### src/rtl/pipTypes.sv
// Types shared across the issue-queue pipeline. The buffer stores iq_entry_t
// by default. Slot indices are sized for the default queue depth.
package pipTypes;

   typedef struct packed {
      logic [7:0]  tag;
      logic [15:0] data;
   } iq_entry_t;

   localparam int IQ_DEPTH = 16;
   typedef logic [$clog2(IQ_DEPTH)-1:0] iq_slot_t;

endpackage

### src/rtl/tagged_circ_buf_pkg.sv
// Default geometry and small helpers for the tagged circular buffer.
package tagged_circ_buf_pkg;

   localparam int DEF_DEPTH        = 16;
   localparam int DEF_INS_COUNT    = 4;
   localparam int DEF_EXT_COUNT    = 4;
   localparam int DEF_AFULL_THRESH = 12;

   function automatic int unsigned min_u(input int unsigned a, input int unsigned b);
      return (a < b) ? a : b;
   endfunction

endpackage

### src/rtl/tagged_circ_buf_if.sv
// Producer/consumer bundle for tagged_circ_buf. The master side drives
// requests. The slave side is the buffer.
interface tagged_circ_buf_if #(
   parameter type T         = pipTypes::iq_entry_t,
   parameter int  DEPTH     = tagged_circ_buf_pkg::DEF_DEPTH,
   parameter int  INS_COUNT = tagged_circ_buf_pkg::DEF_INS_COUNT,
   parameter int  EXT_COUNT = tagged_circ_buf_pkg::DEF_EXT_COUNT
);
   localparam int PW  = $clog2(DEPTH);
   localparam int ICW = $clog2(INS_COUNT + 1);
   localparam int ECW = $clog2(EXT_COUNT + 1);

   // Handshake: the producer offers ins_count lanes and the buffer answers
   // with ins_accepted in the same cycle. Lanes at or above ins_accepted
   // must be offered again. The consumer sees ext_valid[i] for each live
   // lane, and ext_count lanes leave at the edge. Over-requests are clipped.
   logic [ICW-1:0]       ins_count;
   T                     ins_elements [INS_COUNT];
   logic [ICW-1:0]       ins_accepted;
   logic [PW-1:0]        ins_slot     [INS_COUNT];
   logic [ECW-1:0]       ext_count;
   logic [EXT_COUNT-1:0] ext_valid;
   T                     ext_elements [EXT_COUNT];
   logic [PW-1:0]        ext_slot     [EXT_COUNT];
   logic                 flush;
   logic                 pflush;
   logic [PW-1:0]        pflush_slot;
   logic [PW:0]          used_count;
   logic [PW:0]          free_count;
   logic                 empty;
   logic                 full;
   logic                 almost_full;

   modport master (
      output ins_count, ins_elements, ext_count, flush, pflush, pflush_slot,
      input  ins_accepted, ins_slot, ext_valid, ext_elements, ext_slot,
             used_count, free_count, empty, full, almost_full
   );

   modport slave (
      input  ins_count, ins_elements, ext_count, flush, pflush, pflush_slot,
      output ins_accepted, ins_slot, ext_valid, ext_elements, ext_slot,
             used_count, free_count, empty, full, almost_full
   );

endinterface

### src/rtl/tagged_circ_buf.sv
// Multi-lane circular buffer with slot tags, supporting full and partial flush.
// Bit i of ext_valid corresponds to lane i, and lane 0 is the oldest entry.
module tagged_circ_buf
   import tagged_circ_buf_pkg::*;
#(
   parameter type T            = pipTypes::iq_entry_t,
   parameter int  DEPTH        = DEF_DEPTH,
   parameter int  INS_COUNT    = DEF_INS_COUNT,
   parameter int  EXT_COUNT    = DEF_EXT_COUNT,
   parameter int  AFULL_THRESH = DEF_AFULL_THRESH
) (
   input  logic             clock,
   input  logic             reset,
   tagged_circ_buf_if.slave bus
);
   localparam int PW  = $clog2(DEPTH);
   localparam int ICW = $clog2(INS_COUNT + 1);
   localparam int CW  = PW + 1;

   logic [PW-1:0] head_q, tail_q;
   logic [CW-1:0] used_q;
   T              mem_q [DEPTH];

   logic [CW-1:0] free_w, ins_acc_w, ext_eff_w, used_n, pf_dist_w;
   logic [PW-1:0] head_n, tail_n, pf_dist;
   logic          pf_hit;

   always_comb begin
      free_w    = CW'(DEPTH) - used_q;
      ext_eff_w = CW'(min_u(32'(bus.ext_count), 32'(used_q)));
      ins_acc_w = (bus.flush || bus.pflush) ? '0
                  : CW'(min_u(32'(bus.ins_count), 32'(free_w)));

      // Distance from head to the pflush slot is the number of entries
      // older than that slot. Only a slot inside the live window counts.
      pf_dist   = bus.pflush_slot - head_q;
      pf_dist_w = {1'b0, pf_dist};
      pf_hit    = bus.pflush && (pf_dist_w < used_q);

      head_n = head_q + PW'(ext_eff_w);
      tail_n = tail_q + PW'(ins_acc_w);
      used_n = used_q + ins_acc_w - ext_eff_w;
      if (pf_hit) begin
         if (ext_eff_w > pf_dist_w) begin
            tail_n = head_n;
            used_n = '0;
         end else begin
            tail_n = bus.pflush_slot;
            used_n = pf_dist_w - ext_eff_w;
         end
      end
   end

   always_ff @(posedge clock) begin
      if (reset || bus.flush) begin
         head_q <= '0;
         tail_q <= '0;
         used_q <= '0;
      end else begin
         head_q <= head_n;
         tail_q <= tail_n;
         used_q <= used_n;
      end
   end

   // Storage is not reset. Only slots inside [head, head+used) are observable.
   always_ff @(posedge clock) begin
      if (!reset) begin
         for (int i = 0; i < INS_COUNT; i++) begin
            if (CW'(i) < ins_acc_w) mem_q[tail_q + PW'(i)] <= bus.ins_elements[i];
         end
      end
   end

   always_comb begin
      bus.ins_accepted = ICW'(ins_acc_w);
      bus.used_count   = used_q;
      bus.free_count   = free_w;
      bus.empty        = (used_q == '0);
      bus.full         = (used_q == CW'(DEPTH));
      bus.almost_full  = (used_q >= CW'(AFULL_THRESH));
      for (int i = 0; i < INS_COUNT; i++) begin
         bus.ins_slot[i] = tail_q + PW'(i);
      end
      for (int i = 0; i < EXT_COUNT; i++) begin
         bus.ext_slot[i]     = head_q + PW'(i);
         bus.ext_elements[i] = mem_q[head_q + PW'(i)];
         bus.ext_valid[i]    = (CW'(i) < used_q);
      end
   end

endmodule

### src/flat_wrapper.sv
// flat-port wrapper written by rule: the top's interface ports become plain ports
module tagged_circ_buf_flat import tagged_circ_buf_pkg::*;
#(
   parameter type T            = pipTypes::iq_entry_t,
   parameter int  DEPTH        = DEF_DEPTH,
   parameter int  INS_COUNT    = DEF_INS_COUNT,
   parameter int  EXT_COUNT    = DEF_EXT_COUNT,
   parameter int  AFULL_THRESH = DEF_AFULL_THRESH
)
  (clock, reset, bus_ins_count, bus_ins_elements, bus_ext_count, bus_flush, bus_pflush, bus_pflush_slot, bus_ins_accepted, bus_ins_slot, bus_ext_valid, bus_ext_elements, bus_ext_slot, bus_used_count, bus_free_count, bus_empty, bus_full, bus_almost_full);
  tagged_circ_buf_if #(.T(T), .DEPTH(DEPTH), .INS_COUNT(INS_COUNT), .EXT_COUNT(EXT_COUNT)) bus_i ();
  input  logic clock;
  input  logic reset;
  input wire logic [$bits(bus_i.ins_count)-1:0] bus_ins_count;
  input wire logic [$bits(bus_i.ins_elements)-1:0] bus_ins_elements;
  input wire logic [$bits(bus_i.ext_count)-1:0] bus_ext_count;
  input wire logic [$bits(bus_i.flush)-1:0] bus_flush;
  input wire logic [$bits(bus_i.pflush)-1:0] bus_pflush;
  input wire logic [$bits(bus_i.pflush_slot)-1:0] bus_pflush_slot;
  output wire logic [$bits(bus_i.ins_accepted)-1:0] bus_ins_accepted;
  output wire logic [$bits(bus_i.ins_slot)-1:0] bus_ins_slot;
  output wire logic [$bits(bus_i.ext_valid)-1:0] bus_ext_valid;
  output wire logic [$bits(bus_i.ext_elements)-1:0] bus_ext_elements;
  output wire logic [$bits(bus_i.ext_slot)-1:0] bus_ext_slot;
  output wire logic [$bits(bus_i.used_count)-1:0] bus_used_count;
  output wire logic [$bits(bus_i.free_count)-1:0] bus_free_count;
  output wire logic [$bits(bus_i.empty)-1:0] bus_empty;
  output wire logic [$bits(bus_i.full)-1:0] bus_full;
  output wire logic [$bits(bus_i.almost_full)-1:0] bus_almost_full;
  assign bus_i.ins_count = bus_ins_count;
  assign bus_i.ins_elements = {>>{bus_ins_elements}};
  assign bus_i.ext_count = bus_ext_count;
  assign bus_i.flush = bus_flush;
  assign bus_i.pflush = bus_pflush;
  assign bus_i.pflush_slot = bus_pflush_slot;
  assign bus_ins_accepted = bus_i.ins_accepted;
  assign bus_ins_slot = {>>{bus_i.ins_slot}};
  assign bus_ext_valid = bus_i.ext_valid;
  assign bus_ext_elements = {>>{bus_i.ext_elements}};
  assign bus_ext_slot = {>>{bus_i.ext_slot}};
  assign bus_used_count = bus_i.used_count;
  assign bus_free_count = bus_i.free_count;
  assign bus_empty = bus_i.empty;
  assign bus_full = bus_i.full;
  assign bus_almost_full = bus_i.almost_full;
  tagged_circ_buf #(.T(T), .DEPTH(DEPTH), .INS_COUNT(INS_COUNT), .EXT_COUNT(EXT_COUNT), .AFULL_THRESH(AFULL_THRESH)) u_core (.clock(clock), .reset(reset), .bus(bus_i));
endmodule
### config.mk
export PLATFORM = asap7
export DESIGN_NAME = tagged_circ_buf_flat
export DESIGN_NICKNAME = d
export VERILOG_FILES = /design/src/rtl/pipTypes.sv /design/src/rtl/tagged_circ_buf_pkg.sv /design/src/rtl/tagged_circ_buf_if.sv /design/src/rtl/tagged_circ_buf.sv /design/src/flat_wrapper.sv
export SDC_FILE = /design/constraint.sdc
export NUM_CORES = 2
export LEC_CHECK = 0
export ABC_AREA = 1
export BUFFER_PORTS_ARGS = -buffer_cell BUFx4_ASAP7_75t_R
export CAP_MARGIN = 20
export CORE_AREA = 1 1 41.7 41.9
export CORNER = BC
export CTS_CLUSTER_SIZE = 40
export DETAILED_ROUTE_END_ITERATION = 8
export DIE_AREA = 0 0 42.7 42.9
export PLACE_DENSITY = 0.72
export SETUP_SLACK_MARGIN = 40.0
export SLEW_MARGIN = 25
export SYNTH_ARGS = -nofsm -noshare
export SYNTH_HDL_FRONTEND = slang
export SYNTH_SLANG_ARGS = --single-unit
### constraint.sdc
# times in ps, capacitances in fF
create_clock -name clock -period 770 [get_ports clock]
set_input_delay 38.5 -clock clock [delete_from_list [all_inputs] [get_ports clock]]
set_output_delay 38.5 -clock clock [all_outputs]
set_load 1 [all_outputs]
Word-level counts from Yosys, hierarchy flattened

Memories as Yosys holds them, arrays and structs flattened. A register that Yosys moved wholly into a read port is not among the register bits.
Index checks and enable logic that the tools add are counted.
Widths: inputs -> output; s select.

Bits in registers: 13
Bits in writable memories: 384
Input bits: 110
Output and inout bits: 148
Logic and storage cells: 55
Memories: 1

Memories:

| name         | words | bits a word | rd ports | clocked after memory_dff | wr ports | RTL line              | source |
|---|---|---|---|---|---|---|---|
| u_core.mem_q | 16    | 24          | 4        | 1                        | 4        | tagged_circ_buf.sv:22 | `T mem_q [DEPTH];` |

Add/subtract/negate cells: 13
Magnitude comparators: 13
Equality and inequality tests: 1
Multiplexer cells: 20
Reductions and logical operators: 4

Operators with widths:

| operator            | number |
|---|---|
| $mux 5              | 5 |
| $lt 1x5->1 const A  | 4 |
| $lt 2x5->1 const A  | 4 |
| $add 4x2->4 const B | 4 |
| $mux 1              | 12 |
| $mux 4              | 3 |
| $lt 3x5->1          | 2 |
| $add 4x1->4 const B | 2 |
| $add 4x4->4         | 2 |
| $add 5x5->5         | 1 |
| $eq 5x5->1 const B  | 1 |
| $ge 5x4->1 const B  | 1 |
| $gt 5x4->1          | 1 |
| $logic_not 5->1     | 1 |
| $lt 4x5->1          | 1 |
| $sub 4x5->5         | 1 |
| $sub 5x5->5         | 1 |
| $sub 5x5->5 const A | 1 |
| $sub 4x4->4         | 1 |
| $logic_or 1x1->1    | 2 |
| $logic_and 1x1->1   | 1 |

Logic depth before layout (Yosys ltp)

Word-level depth: 8
Depth in mapped cells: 19
Gate-level depth less buffers: 17

Least setup slack after synthesis

Ideal clock, no wire load.

Path kind: register to register
Start point: register u_core.used_q[1], in the netlist u_core.bus.used_count[1]
End point: register u_core.used_q[4], in the netlist u_core.bus.used_count[4]
Library setup time: 15.3 ps
Data arrival time: 343.6 ps
Path slack: 411.0 ps
Cell stages (with the launch flop): 16
Path buffers: 1
Period minus slack after synthesis: 359.0 ps
Cells stage by stage: DFFHQNx1 > BUFx12f > NAND3x2 > XOR2x2 > NOR2x2 > NAND3x2 > INVx1 > NAND2x1 > NAND2x2 > FAx1 > INVx1 > FAx1 > AO22x1 > OAI22x1 > XOR2x2 > AND3x1

Cells in the longest elaborated chain, start to end: 7

RTL lines:

| what                        | RTL line                  | source |
|---|---|---|
| from (decl)                 | tagged_circ_buf.sv:21     | `logic [CW-1:0] used_q;` |
| from (signal assigned)      | tagged_circ_buf.sv:62     | `used_q <= used_n;` |
| $sub 5x5->5 (*)             | tagged_circ_buf.sv:29     | `free_w = CW'(DEPTH) - used_q;` |
| named net bus_free_count[3] | flat_wrapper.sv:26        | `output wire logic [$bits(bus_i.free_count)-1:0] bus_free_count;` |
| $lt 3x5->1                  | tagged_circ_buf_pkg.sv:10 | `return (a < b) ? a : b;` |
| $mux 5 (*)                  | tagged_circ_buf_pkg.sv:10 |  |
| $mux 5 (*)                  | tagged_circ_buf.sv:31     | `ins_acc_w = (bus.flush \|\| bus.pflush) ? '0` |
| $add 5x5->5 (*)             | tagged_circ_buf.sv:42     | `used_n = used_q + ins_acc_w - ext_eff_w;` |
| $sub 5x5->5 (*)             | tagged_circ_buf.sv:42     |  |
| $mux 5 (*)                  | tagged_circ_buf.sv:43     | `if (pf_hit) begin` |

The timed path passes the listed nets; every way through them passes the cells marked *.
A chain may end at the register's enable or synchronous reset.

Worst setup path after layout

Start point: register u_core.head_q[1]
End point: output bus_ext_elements[70]

Cells in the longest elaborated chain, start to end: 2

RTL lines:

| what                   | RTL line              | source |
|---|---|---|
| from (decl)            | tagged_circ_buf.sv:20 | `logic [PW-1:0] head_q, tail_q;` |
| from (signal assigned) | tagged_circ_buf.sv:60 | `head_q <= head_n;` |
| $add 4x1->4            | tagged_circ_buf.sv:87 | `bus.ext_elements[i] = mem_q[head_q + PW'(i)];` |
| $mem_v2 16x24          | --                    |  |
| to (decl)              | flat_wrapper.sv:23    | `output wire logic [$bits(bus_i.ext_elements)-1:0] bus_ext_elements;` |

No other way between the ends.

==> flow_summary.toml <==
[synthesis]
yosys_register_bits = 397
seq_area_frac_synth_pct = 14.1
post_synthesis_net_count = 7241
yosysWarnings = 1
synth_area_um2 = 821
synth.avg_cell_area_um2 = 0.115
synth_cells = 7119
yosysUniqueCellTypes = 46

[clocking]
cts_made_buffers = 25
path_clk_slew_ps = 18
clk_latency_ps = 82
max-clock-path-buffers = 3
sink_count = 397
cts_root_buf = "BUFx8_ASAP7_75t_R"
tritoncts = "done"
htreeDepth = 1
post_cts.repair.setup_buffers = 0

[routing]
routedWlPerCell_um = 4.09
ant_nets = 0
drc_errors = 0
viasPerCell = 9.81
drt-initial-drc-count = 1603
detailedRoute.firstPassIterationCount = 6
num_vias = 70500
routed_wirelength_mm = 29.4

[global_route]
globalRouteOverflowTotal = 0
gr-usage-m4_pct = 5.72
grtUsageTotal_pct = 18.4
gr-usage-m3_pct = 37.6
globalRoutem2Util_pct = 38.5
first_global_vias = 59700
first_pass_grt_wire_length_mm = 40.5
grt_max_degree = 133
top_usage_layer = "M2"

[timing]
report.final.setup_viol = 0
hold_viol_final = 0
fmax_mhz = 1470
timing.final.crit_period_ps = 680
timing_worst_slew_pin_value_ps = 270
fin_crit_sh_pct = 88.4
finalMaxSlewViolations = 0
rsz0062_at_grt = "false"
final.setup_skew_ps = 12.6
setup-tns-final_ps = 0
max_slew_margin_pct = 15.5

[placement]
gp_congestion = 0.667
hpwlAfterDp_mm = 20.8
numPortBuffers = 257

[floorplan]
cell_rows = 151
initial_core_util_pct = 49.5
die-area_mm2 = 0.00183
die_height_um = 42.9
floorplan.core_area_mm2 = 0.00166
floorplan.die.width_um = 42.7
io_pins = 258

[power_and_ir_drop]
fin_total_pwr_mw = 6.82
power_leakage_nw = 551
max-vdd-ir-drop_v = 0.00341
cellPowerDensity_mw_per_mm2 = 8280

[layout]
area_delta_synth_final_pct = 0.275
proportion_of_layout_cells_with_a_drive_suffix_above_1_pct = 13.8
final_net_count = 6911
sequential_cell_area_um2 = 116
multi_input_gate_area_um2 = 608
insertedDiodeCount = 0
num-fill-cells = 8421

[setup_path]
path_max_fanout = 26
path_class = "reg -> out"
arrival_ps = 642
worstSetupStartpointType = "flip-flop"
critPathRequiredTime_ps = 732
crit_path_end_kind = "output pin"

[run]
maxCapViolations = 0

[outcome]
outcome = "complete, no violations"

[worst_hold_path]
hold_path.class = "in -> reg"
[per-layer routing]
layer	routed length, µm	vias up
M4	4860	1157
M2	8160	38000
M3	14100	7703
M1	-	23600
M6	29	20
M7	102	-
M5	2150	46
[synthesized netlist by cell type (all sizes together)]
library cell,n,area share (%)
AND2,84,0.90
AOI21,433,6.2
AOI221,7,0.17
NAND2,475,5.2
BUF,835,8.9
XNOR2,2,0.039
AO32,46,0.65
DFFHQN,397,14
OA21,139,1.7
NAND3,787,16
NOR3,17,0.56
OR4,1,0.012
OA211,36,0.51
OR2,1,0.011
OAI22,1,0.018
FA,12,0.30
AOI22,1,0.018
AO221,43,0.76
AND3,21,0.22
AND5,4,0.057
XOR2,18,0.35
OA22,36,0.64
AO22,74,1.2
INV,533,2.9
OAI21,1585,23
NOR2,824,8.8
OR3,1,0.011
AO21,703,7.5
AOI211,2,0.043
AO31,1,0.028
[timing repair]
item	CTS	global route
hold buffers	18	0
endpoints found under the hold margin	30	0
resized for setup	0	0
[placed cells by master (no fill, tap or decap), types with 7 or more instances in the layout]
master / n
OAI21x1_ASAP7_75t_R: 1585
AO221x1_ASAP7_75t_R: 43
AND2x2_ASAP7_75t_R: 83
BUFx2_ASAP7_75t_R: 24
NAND2x2_ASAP7_75t_R: 21
AO32x1_ASAP7_75t_R: 46
BUFx12_ASAP7_75t_R: 8
AO22x1_ASAP7_75t_R: 74
NAND3x2_ASAP7_75t_R: 15
NOR2x1_ASAP7_75t_R: 812
NOR3x2_ASAP7_75t_R: 14
INVx3_ASAP7_75t_R: 15
AOI21x1_ASAP7_75t_R: 433
OA22x2_ASAP7_75t_R: 36
INVx1_ASAP7_75t_R: 499
BUFx4_ASAP7_75t_R: 257
AO21x1_ASAP7_75t_R: 701
BUFx10_ASAP7_75t_R: 48
BUFx3_ASAP7_75t_R: 126
AOI221x1_ASAP7_75t_R: 7
DFFHQNx1_ASAP7_75t_R: 396
OA21x2_ASAP7_75t_R: 139
INVx2_ASAP7_75t_R: 17
NAND2x1_ASAP7_75t_R: 454
XOR2x2_ASAP7_75t_R: 18
BUFx6f_ASAP7_75t_R: 20
AND3x1_ASAP7_75t_R: 21
NOR2x2_ASAP7_75t_R: 12
BUFx16f_ASAP7_75t_R: 28
OA211x2_ASAP7_75t_R: 36
FAx1_ASAP7_75t_R: 12
NAND3x1_ASAP7_75t_R: 772
[final timing paths]
kind	start	endpoint	slack [ps]	depth (start not counted)
worst max register to register	u_core.bus.used_count[1]	u_core.mem_q[7][18]	119	15
worst max-delay path	u_core.head_q[1]	bus_ext_elements[70]	90	9
worst min register to register	u_core.mem_q[14][2]	u_core.mem_q[14][2]	55	3
worst min-delay path	bus_ins_elements[95]	u_core.mem_q[3][23]	4	5
[kinds of logic after synthesis]
group           synth area share, %
xor+xnor                      0.391
buf+inv                        11.9
fa+ha+maj                     0.298
flops                          14.1
simple gates                   31.4
compound gates                 41.9
[worst max-delay path, stage by stage (launching register included)]
cell and delay [ps]:
DFFHQNx1_ASAP7_75t_R 85, NOR2x2_ASAP7_75t_R 57, AND2x2_ASAP7_75t_R 36, NOR2x1_ASAP7_75t_R 69, INVx1_ASAP7_75t_R 112, AO21x1_ASAP7_75t_R 41
INVx1_ASAP7_75t_R 56, NOR2x1_ASAP7_75t_R 21, AO32x1_ASAP7_75t_R 33, BUFx4_ASAP7_75t_R 23
[sequential cells by signal (all words and copies together), names as in the netlist]
signal	cells
u_core.mem_q	384
u_core.bus.used_count	5
u_core.head_q	4
u_core.tail_q	4
[metrics by stage]
stage | std cells | area, µm² | worst slack [ps] | hold slack [ps] | util [%]
2_1_floorplan | 7119 | 821 | 411 | 49.9 | -
3_3_place_gp | 7058 | 798 | 166 | 54.1 | 48.2
3_5_place_dp | 7108 | 808 | 162 | 53.9 | 48.7
4_1_cts | 7168 | 820 | 120 | 0.396 | 49.4
5_1_grt | 7182 | 823 | 98.3 | 3.82 | 49.7
6_report | 7182 | 823 | 89.5 | 4.44 | 49.7
[final cells by class]
cell class                      count  share of cell area [%]
Multi-Input combinational cell   5354                    73.9
Sequential cell                   397                    14.1
Timing Repair Buffer              478                    6.55
Inverter                          533                    2.93
Tap cell                          378                    1.34
Clock buffer                       40                    1.23
Clock inverter                      2                  0.0213
[power by group]
part / switching [mW] / internal [mW] / total, mW
sequential: 0.226 / 1.27 / 1.50
combinational: 2.55 / 2.08 / 4.62
clock: 0.329 / 0.369 / 0.698
No activity file was read; power rests on OpenSTA's default activity.
